==> config.mk <==
export PLATFORM = asap7
export DESIGN_NAME = eva_ahb_slv_regs
export DESIGN_NICKNAME = d
export VERILOG_FILES = /design/src/rtl/eva_ahb_slv_regs.sv
export SDC_FILE = /design/constraint.sdc
export NUM_CORES = 1
export LEC_CHECK = 0
export BUFFER_PORTS_ARGS = -buffer_cell BUFx3_ASAP7_75t_R
export CORE_MARGIN = 1
export CORE_UTILIZATION = 45
export CORNER = TC
export CTS_CLUSTER_DIAMETER = 30
export CTS_CLUSTER_SIZE = 14
export DETAILED_ROUTE_END_ITERATION = 8
export PLACE_DENSITY_LB_ADDON = 0.08
export REMOVE_ABC_BUFFERS = 1
export SETUP_SLACK_MARGIN = 30.0
export SYNTH_ARGS = -nofsm -noshare
export SYNTH_HDL_FRONTEND = slang
export SYNTH_SLANG_ARGS = --single-unit
==> constraint.sdc <==
# times in ps, capacitances in fF
create_clock -name hclk -period 970 [get_ports hclk]
set_clock_uncertainty 15 [all_clocks]
set_input_delay 145.5 -clock hclk [delete_from_list [all_inputs] [get_ports hclk]]
set_output_delay 145.5 -clock hclk [all_outputs]
set_load 2 [all_outputs]
==> src/rtl/eva_ahb_slv_regs.sv <==
// eva_ahb_slv_regs: AHB-Lite slave register file with programmable wait states and a read-only ID in reg 0.
// Define EVA_AHB_SLV_ERR_EN to answer illegal accesses with the two-cycle ERROR response.
module eva_ahb_slv_regs #(
  parameter int          NREG     = 16,
  parameter int          WAIT_CYC = 0,
  parameter logic [31:0] ID_VAL   = 32'hE0A0_0001
) (
  input  logic        hclk,
  input  logic        hrest,
  input  logic        hsel,
  input  logic [1:0]  htrans,
  input  logic        hwrite,
  input  logic [31:0] haddr,
  input  logic [2:0]  hsize,
  input  logic [31:0] hwdata,
  input  logic        hready_in,
  output logic        hready_out,
  output logic [1:0]  hresp,
  output logic [31:0] hrdata
);
  localparam int IW = $clog2(NREG);

  typedef struct packed {
    logic          wr;
    logic          err;
    logic [IW-1:0] idx;
  } req_t;

`ifdef EVA_AHB_SLV_ERR_EN
  typedef enum logic [1:0] {IDLE, DATA, ERR1, ERR2} state_t;
`else
  typedef enum logic [1:0] {IDLE, DATA} state_t;
`endif

  state_t      state_q, state_d;
  req_t        req_q, req_d, req_in;
  logic [2:0]  cnt_q, cnt_d;
  logic [31:0] regs [NREG];
  logic        accept, illegal, commit;
  logic        unused_busy;

  // htrans[0] only separates BUSY from IDLE and SEQ from NONSEQ; neither matters here
  assign unused_busy = htrans[0];

  assign accept  = hsel & htrans[1] & hready_in;
  assign illegal = (hsize != 3'b010) || (haddr[1:0] != 2'b00) ||
                   (haddr[31:2] >= 30'(NREG)) || (hwrite && (haddr[31:2] == 30'd0));
  assign req_in  = '{wr: hwrite, err: illegal, idx: haddr[IW+1:2]};

  always_comb begin
    hready_out = 1'b1;
    hresp      = 2'b00;
    case (state_q)
      DATA: hready_out = (cnt_q == 3'd0);
`ifdef EVA_AHB_SLV_ERR_EN
      ERR1: begin
        hready_out = 1'b0;
        hresp      = 2'b01;
      end
      ERR2: hresp = 2'b01;
`endif
      default: ;
    endcase
  end

  // hready_out high marks the last cycle of any data phase, so it also gates the next address phase
  always_comb begin
    state_d = state_q;
    req_d   = req_q;
    cnt_d   = cnt_q;
    if (hready_out) begin
      if (accept) begin
        req_d = req_in;
        cnt_d = 3'(WAIT_CYC);
`ifdef EVA_AHB_SLV_ERR_EN
        state_d = illegal ? ERR1 : DATA;
`else
        state_d = DATA;
`endif
      end else begin
        state_d = IDLE;
      end
    end else if (state_q == DATA) begin
      cnt_d = cnt_q - 3'd1;
    end
`ifdef EVA_AHB_SLV_ERR_EN
    else begin
      state_d = ERR2;
    end
`endif
  end

  assign commit = (state_q == DATA) && hready_out && req_q.wr && !req_q.err;

  always_ff @(posedge hclk) begin
    if (hrest) begin
      state_q <= IDLE;
      req_q   <= '0;
      cnt_q   <= 3'd0;
      for (int i = 0; i < NREG; i++) regs[i] <= '0;
    end else begin
      state_q <= state_d;
      req_q   <= req_d;
      cnt_q   <= cnt_d;
      if (commit) regs[req_q.idx] <= hwdata;
    end
  end

  // err guard also keeps out-of-range indices away from the array
  always_comb begin
    hrdata = '0;
    if ((state_q == DATA) && !req_q.wr && !req_q.err)
      hrdata = (req_q.idx == '0) ? ID_VAL : regs[req_q.idx];
  end
endmodule

# Word-level counts from Yosys, hierarchy flattened
# Memory sizes are Yosys's and may differ from the RTL's. A register that Yosys moved wholly into a read port is not among the register bits.
# Index checks and enable logic that the tools add are counted.
dict set report word_totals {
  mem_bits_rw 512
  out_inout_bits 35
  wordCells 49
  in_bits 74
  regBits 11
  memories 1
}
# memory words width read_ports rd_clocked_by_memory_dff wr line_no
set mem_list {}
lappend mem_list {regs 16 32 1 1 16 38} ;# logic [31:0] regs [NREG];
dict set report classes {
  n_eq_ne 3
  n_mux 17
  reduce_logical 19
  addsub 1
  order_cmp 1
  bitwise_logic 2
}
# operator count
set op_table {}
lappend op_table {{2-to-1 mux 32 bit} 3}
lappend op_table {{OR reduction 32 bit} 1}
lappend op_table {{greater-or-equal comparator 30 x 5 -> 1 bit (second input constant)} 1}
lappend op_table {{zero test 30 bit} 1}
lappend op_table {{2-to-1 mux 4 bit} 3}
lappend op_table {{2-to-1 mux 3 bit} 3}
lappend op_table {{2-to-1 mux 1 bit} 8}
lappend op_table {{logical AND 1 bit} 6}
lappend op_table {{zero test 4 bit} 1}
lappend op_table {{AND reduction 2 bit} 2}
lappend op_table {{nonzero test 2 bit} 2}
lappend op_table {{zero test 3 bit} 1}
lappend op_table {{logical OR 1 bit} 3}
lappend op_table {{inequality test 3 x 2 -> 1 bit (second input constant)} 1}
lappend op_table {{subtractor 3 x 1 -> 3 bit (second input constant)} 1}
lappend op_table {{bitwise AND 1 bit} 2}
lappend op_table {{equality test 2 x 1 -> 1 bit (second input constant)} 1}
lappend op_table {{zero test 1 bit} 2}
lappend op_table {{inequality test 2 x 1 -> 1 bit (second input constant)} 1}

# Longest topological paths before layout
# Gate-level depths: netlist (run 1).
dict set report logic_depth {
  word_depth 10
  depth_mapped 9
  mapped_depth_nobuf 5
}

# Worst setup path before layout (run 1)
# OpenSTA, ideal clock, no wires.
dict set report synth_path {
  kind {reg2out}
  from {register (tool-made name)}
  to {output port hrdata[28]}
  path_stages_with_launch 9
  slack_ps 533.7
  path_buffers 3
  arrival_time_ps 275.8
  path_cell_list {DFFHQNx1 > BUFx2 > BUFx2 > BUFx2 > NAND2x1 > OA211x2 > OA21x2 > AO21x1 > AO32x1}
}
# element line_no
set synth_rtl {}
lappend synth_rtl {{end: declaration} 19} ;# output logic [31:0] hrdata

==> metrics, run 1 <==
Mean Syn Cell Area between 0.1 and 0.15 um^2; RePlAce Congestion 0.530; CP max stage cell DFFHQNx3; RSZ-0062 raised after global routing false; Hold Buf Count CTS 0; routed wire length around 8.4 mm; share of final-layout standard cells stronger than drive strength 1 around 30%; startpoint types register; Total Nets Final ~2800; clk root buf BUFx8; Netlist cell types 29; post-DR vias/cell 8.37; synth warn 1; main combinational cell family by area after synthesis compound AO/OA/AOI/OAI gates; cells after synthesis 2874; max cap viols 0; outcome finished, final reports clean; Slew Limit Fails 0; final setup fails 0; starting DRC count in detailed routing 452; TritonCTS clock tree done; Initial Util 45.5%; post-synth top area share 40.1%; # resized after CTS 0; Post-Syn Area roughly 380 um^2; adder-cell area share of the yosys netlist 0%; n_diodes 0; Hold Vio Cnt, Final 0; critical path arrival 594 ps; antenna-violating nets left 0; crit end category output port; Max clock buf depth 3; Pwr per Cell Area around 3300 mW/mm^2; post-route minimum period 754 ps; VDD IR max 1.85 mV; Simple-Gate Fraction of Synth Area 15.2%; Area contributors post-synth DFFHQNx1 40%, OAI21x1 12%, OA21x2 10%; Layout area overhead 2.72%; routed len/inst 2.78 um; htree depth 2; All-Layer GR Usage 10.3%; most common cell after layout, fill and taps aside DFFHQNx1; total power 1.28 mW; fin crit share between 70% and 80%; largest net degree at the start of global routing roughly 130; f_max 1330 MHz; DR pass1 iterations 4; dominant cell type by area after synthesis DFFHQNx1; Core Box Area 841 um^2; CTS Buf Count 43; CP Buf/Inv Count 3; critical path type reg -> out; P_leak 418 nW; xor/xnor share of the synthesized area 0%; most frequent CP cell BUFx3; Worst Path Required 810 ps; Post-CTS Setup Inserts 0; grt ovf 0; critical path's largest stage delay 124 ps; port bufs ~110; Max-slew headroom 7.35%; Skew-Pair Late Insertion Delay 97 ps; clock slew at reported path FFs 13 ps; residual DRC count 0; highest-count cells in the layout ignoring fill and taps 523 x DFFHQNx1, 396 x OAI21x1, 378 x OA21x2; Crit path max-delay family buffers and inverters; sequential cell area fraction in the yosys report 40.1%; vias in the first global route ~23000; overall die width 31.2 um; Min-Delay Path Class reg -> reg; Die Height 31.2 um; vias post-DR 25400; compound-cell area share of the yosys netlist 35.0%; global-route wire length before repair 12.8 mm; Tightest Pin Transition ~300 ps; TritonCTS Sinks 526; minimum hold slack about 50 ps; die area ~970 um^2; dpl hpwl between 4 and 5 mm; #FFs+latches synth 526; Std-Cell Rows between 100 and 150; number of top-level pins 109; crit-path cells INVx3, BUFx3, OA211x2, OA21x2, AO21x1, AO32x1, BUFx3; critical path fanouts, max 45
registers in the layout, indices dropped and copies added, names as in the netlist, named ones only:
name	count
req_q	6
cnt_q	3
regs	512
state_q	1
final cells by class:
| type | count | area [um^2] |
|---|---|---|
| Sequential cell | 526 | 153 |
| Multi-Input combinational cell | 1790 | 192 |
| Inverter | 250 | 11.0 |
| Clock buffer | 52 | 14.2 |
| Timing Repair Buffer | 143 | 14.2 |
| Fill cell | 4200 | 448 |
| Clock inverter | 1 | 0.102 |
| Tap cell | 268 | 7.81 |
| Tie cell | 2 | 0.0875 |
tightest hold or removal path, cell delays in order (launching register included):
cell	delay, ps
DFFHQNx1	52
OR3x1	19
OAI21x1	7
cell usage after synthesis:
cell type	count
OR3x1	76
OA211x2	223
AO21x1	202
OR4x1	21
DFFHQNx1	526
AND5x2	1
AND3x1	21
NAND3x1	1
BUFx4f	20
AO32x1	31
AO33x2	5
AO31x2	1
BUFx2	238
OA21x2	378
NOR2x1	4
INVx1	250
BUFx12f	9
OR5x1	8
NAND2x1	245
OAI21x1	396
AND2x2	8
BUFx6f	10
AND4x1	3
TIELOx1	1
AND5x1	3
BUFx3	30
AOI21x1	7
OR2x2	28
NOR3x1	128
layer usage:
metal / track usage (%) / wire [um] / share of wire [%]
M2: 25.0 / 3540 / 42
M3: 21.4 / 4160 / 49
M4: 1.95 / 565 / 6.7
M5: 1.60 / 164 / 1.9
M6: 0 / 0 / 0
M7: 0 / 0 / 0
stage by stage:
step                      utilization [%]  setup TNS [ps]  instance area (um^2)  setup WS, ps  cells
after global placement               45.0               0                   378           313   2978
after floorplan                         -          -37194                   356         -1167   2568
final                                46.7               0                   393           216   3032
after CTS                            46.7               0                   392           203   3031
after global routing                 46.7               0                   393           184   3032
after detailed placement             45.0               0                   378           313   2978
worst paths after layout:
kind	cells past startpoint	slack (ps)	to	startpoint
max	7	216	hrdata[26]	register
min	2	50	regs[4][4]	regs[4][4]
max reg2reg	6	464	regs[14][23]	cnt_q[0]
min reg2reg	2	50	regs[4][4]	regs[4][4]
kinds of logic after synthesis:
logic type	count (synthesis)
AND/OR/NAND/NOR	547
AO/OA/AOI/OAI	1243
flip-flops	526
buffers and inverters	557
other	1
power breakdown:
| group | internal, mW | switching, mW |
|---|---|---|
| sequential | 0.649 | 0.00383 |
| combinational | 0.0310 | 0.0555 |
| clock | 0.306 | 0.236 |
Power figures use the tool's default switching activity.
==> inputs of run 2 (changes only) <==
ABC_AREA = 1   (was default)
clock period = 630 ps   (was 970 ps; I/O delays follow)
==> run 2 against run 1 <==
  * Combinational power grew 150%
  * Utilization grew 0.23 points
  * Cell count grew 12%
  * Via count grew 16%
  * Die area grew 8.9%
  * Design area grew 10%
  * Non-clock buffer count grew 64
  * Register-to-register slack lost 260 ps
  * Count of clock-buffer cells in the layout shrank 1
  * Area after synthesis grew 9.5%
==> metrics, run 2 <==
outcome finished, final reports clean; number of top-level pins 109; Min-Delay Path Class in -> reg; WL M4 887 um; Skew-Pair Late Insertion Delay between 90 and 100 ps; max cap viols 0; f_max 1690 MHz; Slew Limit Fails 0; cells after synthesis 3199; most common cell after layout, fill and taps aside OAI21x1; critical path fanouts, max 90; DR pass1 iterations 4; xor/xnor share of the synthesized area 0.0383%; count leader, synth OAI21x1; critical path arrival 483 ps; post-synth top area share 36.6%; Max clock buf depth 3; footprint of the multi-input gates 219 um^2; highest-count cells in the layout ignoring fill and taps 596 x OAI21x1, 523 x DFFHQNx1, 375 x INVx1; Main synth FF type DFFHQNx1; VDD IR max between 1.5 and 2 mV; P_leak 413 nW; RePlAce Congestion 0.554; final std cell area, no fill approximately 430 um^2; dominant cell type by area after synthesis DFFHQNx1; starting DRC count in detailed routing around 520; Area after DPL 416 um^2; Post-Syn Area 419 um^2; Initial Util 45.5%; sequential cell area fraction in the yosys report a little over a third; Layout area overhead 3.27%; overall die width 32.5 um; adder-cell area share of the yosys netlist 0%; compound-cell area share of the yosys netlist 31.0%; RSZ-0062 raised after global routing false; setup ws final 37.4 ps; port bufs 105; TritonCTS Sinks 526; Max-slew headroom 23.9%; Reg2Reg Depth 8; die area between 0.001 and 0.0015 mm^2; clk root buf BUFx8; Pwr per Cell Area 4760 mW/mm^2; Area contributors post-synth DFFHQNx1 37%, OAI21x1 17%, NAND3x1 8.6%; critical path type reg -> out; Largest regs regs: 512 flops, req_q: 6 flops, cnt_q: 3 flops; Hold Vio Cnt, Final 0; dpl ws 115 ps; Die Height 32.5 um; startpoint types register; Netlist cell types 31; Worst Path Required approximately 520 ps; register name with the most flops regs; max FFs per register 512; global-route wire length before repair between 15 and 20 mm; clock slew at reported path FFs 13 ps; CTS Buf Count 43; synth warn 1; Mean Syn Cell Area roughly 0.13 um^2; post-DR vias/cell 8.64; fillcell total about 4600; wire length on M2 4.48 mm; n_diodes 0; Core Box Area about 920 um^2; htree depth 2; Total Nets Final 3185; dpl hpwl 6.31 mm; vias post-DR 29400; register area 153 um^2; fin crit share 94.1%; final setup fails 0; residual DRC count 0; grt ovf 0; TritonCTS clock tree done; commonest cells in the synthesized netlist 596 x OAI21x1, 526 x DFFHQNx1, 381 x INVx1, 281 x AOI21x1, 227 x BUFx2; Tightest Pin Transition 244 ps; vias in the first global route approximately 27000; crit end category output port; post-route minimum period 593 ps; routed wire length around 11 mm; ys async rst share 0%; Std-Cell Rows 112; routed len/inst 3.28 um; Simple-Gate Fraction of Synth Area 21.1%; largest net degree at the start of global routing 130; main combinational cell family by area after synthesis compound AO/OA/AOI/OAI gates; #FFs+latches synth 526; routed wire length on M3 5.55 mm; All-Layer GR Usage around 12%; share of final-layout standard cells stronger than drive strength 1 around an eighth; hold path depth 3; antenna-violating nets left 0
[run 2: cell types whose count changed in the layout (fill, tap and decap cells not counted), moves of 29 or more]
cell,delta
OA211x2,-215
OR3x1,-75
OR4x1,+185
OAI21x1,+200
AO32x1,-31
NOR3x1,-127
BUFx3,+37
AND4x1,+29
OA21x2,-303
AOI21x1,+274
INVx1,+128
NOR2x1,+78
NAND3x1,+223
NAND2x1,-53
[run 2: where the power goes]
part | switching (mW) | total, mW | internal, mW
logic | 0.157 | 0.214 | 0.0571
clock network | 0.375 | 0.844 | 0.470
registers | 0.00225 | 1.00 | 0.998
total | 0.534 | 2.06 | 1.52
[run 2: layer usage]
metal,vias to the layer above,share of wire (%),track usage [%]
M7,-,0,0
M6,0,0.027,0
M5,3,1.9,1.77
M4,175,8.0,2.14
M3,1613,50,26.3
M2,17000,40,30.1
M1,10600,-,-
[run 2: cell families after synthesis]
| group | count (synthesis) |
|---|---|
| xor+xnor | 1 |
| buf+inv | 724 |
| compound gates | 1166 |
| other cells | 1 |
| flops | 526 |
| simple gates | 781 |
[run 2: metrics by stage]
step                      power, mW  util, %  setup TNS, ps  instances  hold WS [ps]
after floorplan                1.22        -        -246625       2859          34.4
after global placement         1.24     45.2              0       3328          35.5
after detailed placement       1.24     45.2              0       3328          35.9
after CTS                      2.06     46.8              0       3389         0.171
after global routing           2.10     47.0              0       3399         0.402
final                          2.06     47.0              0       3399          6.56
[run 2: final cells by class]
type / instances / area share, %
clock inverters: 1 / 0.0236
well taps: 281 / 1.89
tie cells: 2 / 0.0202
multi-input cells: 1948 / 50.6
repair buffers: 207 / 4.72
inverters: 383 / 4.00
clock buffers: 51 / 3.27
flip-flops and latches: 526 / 35.5
[run 2: final timing paths]
| check | start | end | slack (ps) |
|---|---|---|---|
| setup / recovery | register | hrdata[5] | 37 |
| hold / removal | hwdata[5] | regs[2][5] | 7 |
| setup reg to reg | req_q[0] | regs[12][2] | 199 |
| hold reg to reg | regs[3][24] | regs[3][24] | 36 |
[run 2: worst max-delay path, cell delays in order (launching register included)]
cell and delay (ps):
DFFHQNx3 85, BUFx10 44, BUFx24 50, AND2x2 51
OA21x2 26, NAND2x1 13, NAND2x1 12, AOI21x1 13
BUFx3 23
[run 2: what timing repair did]
item / CTS / global route
hold buffers: 9 / 6
cloned: 0 / 0
gates resized for setup: 2 / 3
setup buffers: 0 / 3
hold endpoints to repair: 16 / 7
setup endpoints to repair: 5 / 23
==> inputs of run 3 (changes only) <==
CORE_UTILIZATION = 30   (was 45)
==> run 3 against run 2 <==
  * Die area increased by 47%
  * Sequential power about the same
  * Critical path depth increased by 1
  * Clock power about the same
  * Setup slack got worse by 3.8 ps
  * Count of clock-buffer cells in the layout unchanged
==> metrics, run 3 (synthesis gave the netlist of run 2 again) <==
Std-Cell Rows 138; Initial Util 30.1%; max FFs per register 512; VDD IR max 1.98 mV; overall die width 39.4 um; Slew Limit Fails 0; All-Layer GR Usage 9.60%; TritonCTS clock tree done; Worst Path Required 521 ps; share of final-layout standard cells stronger than drive strength 1 14.1%; TritonCTS Sinks between 500 and 600; Fin Setup TNS 0 ps; Core Box Area 0.00139 mm^2; clk root buf BUFx8; Layout Utilization around a third; setup ws final 33.5 ps; starting DRC count in detailed routing 447; dpl ws 135 ps; die area about 0.0015 mm^2; critical path fanouts, max 32; post-route minimum period about 600 ps; largest net degree at the start of global routing 194; RSZ-0062 raised after global routing false; max cap viols 0; Max clock buf depth 3; final setup fails 0; Sw Pwr 557 uW; Min-Delay Path Class in -> reg; n_diodes 0; critical path arrival 487 ps; most common cell after layout, fill and taps aside OAI21x1; Total Nets Final 3222; Die Height 39.4 um; DR pass1 iterations 4; Switching Fraction 26.8%; routed wire length around 13 mm; Tightest Pin Transition 302 ps; final std cell area, no fill 440 um^2; dpl cells between 3000 and 4000; vias in the first global route 26800; Hold Vio Cnt, Final 0; Max-slew headroom 5.48%; vias post-DR between 20000 and 30000; fin crit share about 95%; Largest regs regs: 512 flops, req_q: 6 flops, cnt_q: 3 flops; port bufs 105; Seq pwr share 48.1%; dpl hpwl slightly above 7 mm; f_max 1680 MHz; Skew-Pair Late Insertion Delay 103 ps; clock slew at reported path FFs roughly 13 ps; startpoint types register; Area after DPL 418 um^2; outcome finished, final reports clean; residual DRC count 0; critical path type reg -> out; grt ovf 0; clock network fraction of total power 40.8%; number of top-level pins around 110; crit-path cells BUFx3, INVx4, BUFx12f, OA21x2, OAI21x1, AOI21x1, OAI21x1, AOI21x1, BUFx3; crit end category output port; global-route wire length before repair 17.9 mm; Internal 1.52 mW; P_leak between 400 and 500 nW; htree depth 2; highest-count cells in the layout ignoring fill and taps 596 x OAI21x1, 523 x DFFHQNx1, 375 x INVx1; post-DR vias/cell around 8.4; combinational share of power 11.1%; CTS Buf Count 43; Pwr per Cell Area 4720 mW/mm^2; antenna-violating nets left 0; RePlAce Congestion 0.543; register name with the most flops regs; CP max stage cell DFFHQNx3; fillcell total roughly 6400; critical path's largest stage delay 78 ps; routed len/inst around 3.7 um; final cell count without fillers 3504; Layout area overhead 5.08%
## run 3: final cells by class
| type | instances | area (um^2) | area share (%) |
|---|---|---|---|
| clock buffer | 51 | 13.6 | 3.10 |
| clock inverter | 4 | 0.539 | 0.123 |
| inverter | 383 | 17.3 | 3.94 |
| multi-input combinational | 1948 | 219 | 49.8 |
| sequential | 526 | 153 | 34.9 |
| tap | 346 | 10.1 | 2.29 |
| tie | 2 | 0.0875 | 0.0199 |
| timing repair buffer | 244 | 25.9 | 5.88 |
## run 3: path summary, 6_finish.rpt
kind	startpoint	endpoint	slack (ps)	depth (start not counted)
worst min-delay path	hwrite	req_q[5]	10	2
worst max-delay path	register	hrdata[25]	34	9
worst min register to register	regs[3][17]	regs[3][17]	36	1
worst max register to register	req_q[0]	regs[12][15]	176	8
## run 3: power by group through the flow
| stage | combinational, mW | sequential [mW] | clock (mW) |
|---|---|---|---|
| after global placement | 0.217 | 1.03 | 0 |
| final | 0.231 | 0.999 | 0.847 |
| after detailed placement | 0.218 | 1.03 | 0 |
| after CTS | 0.221 | 1.00 | 0.861 |
| after floorplan | 0.172 | 1.04 | 0 |
| after global routing | 0.242 | 0.997 | 0.894 |
## run 3: timing repair
| item | in CTS | in global routing |
|---|---|---|
| gates cloned | 0 | 10 |
| hold buffers | 32 | 0 |
| endpoints found under the setup margin | 7 | 19 |
| hold endpoints to repair | 63 | 0 |
| setup buffers | 0 | 15 |
| resized for setup | 1 | 15 |
| pin swaps | 0 | 4 |
## run 3: critical path, delay by kind of cell (launching register included)
family	cells	cell delay, ps
buffers and inverters	4	128
DFF	1	78
AOI/OAI and AO/OA	5	93
## run 3: per-stage QoR
step / hold WS [ps] / power (mW)
after global placement: 35.4 / 1.25
after CTS: 1.14 / 2.08
after floorplan: 34.4 / 1.22
final: 10.3 / 2.08
after detailed placement: 35.9 / 1.25
after global routing: 1.50 / 2.13
## run 3: per-layer routing
layer	GRT usage [%]	wire length [um]	up-vias
M1	-	-	10700
M2	24.2	5740	17300
M3	19.5	6200	1381
M4	1.71	804	140
M5	1.08	164	2
M6	0	0	0
M7	0	0	-
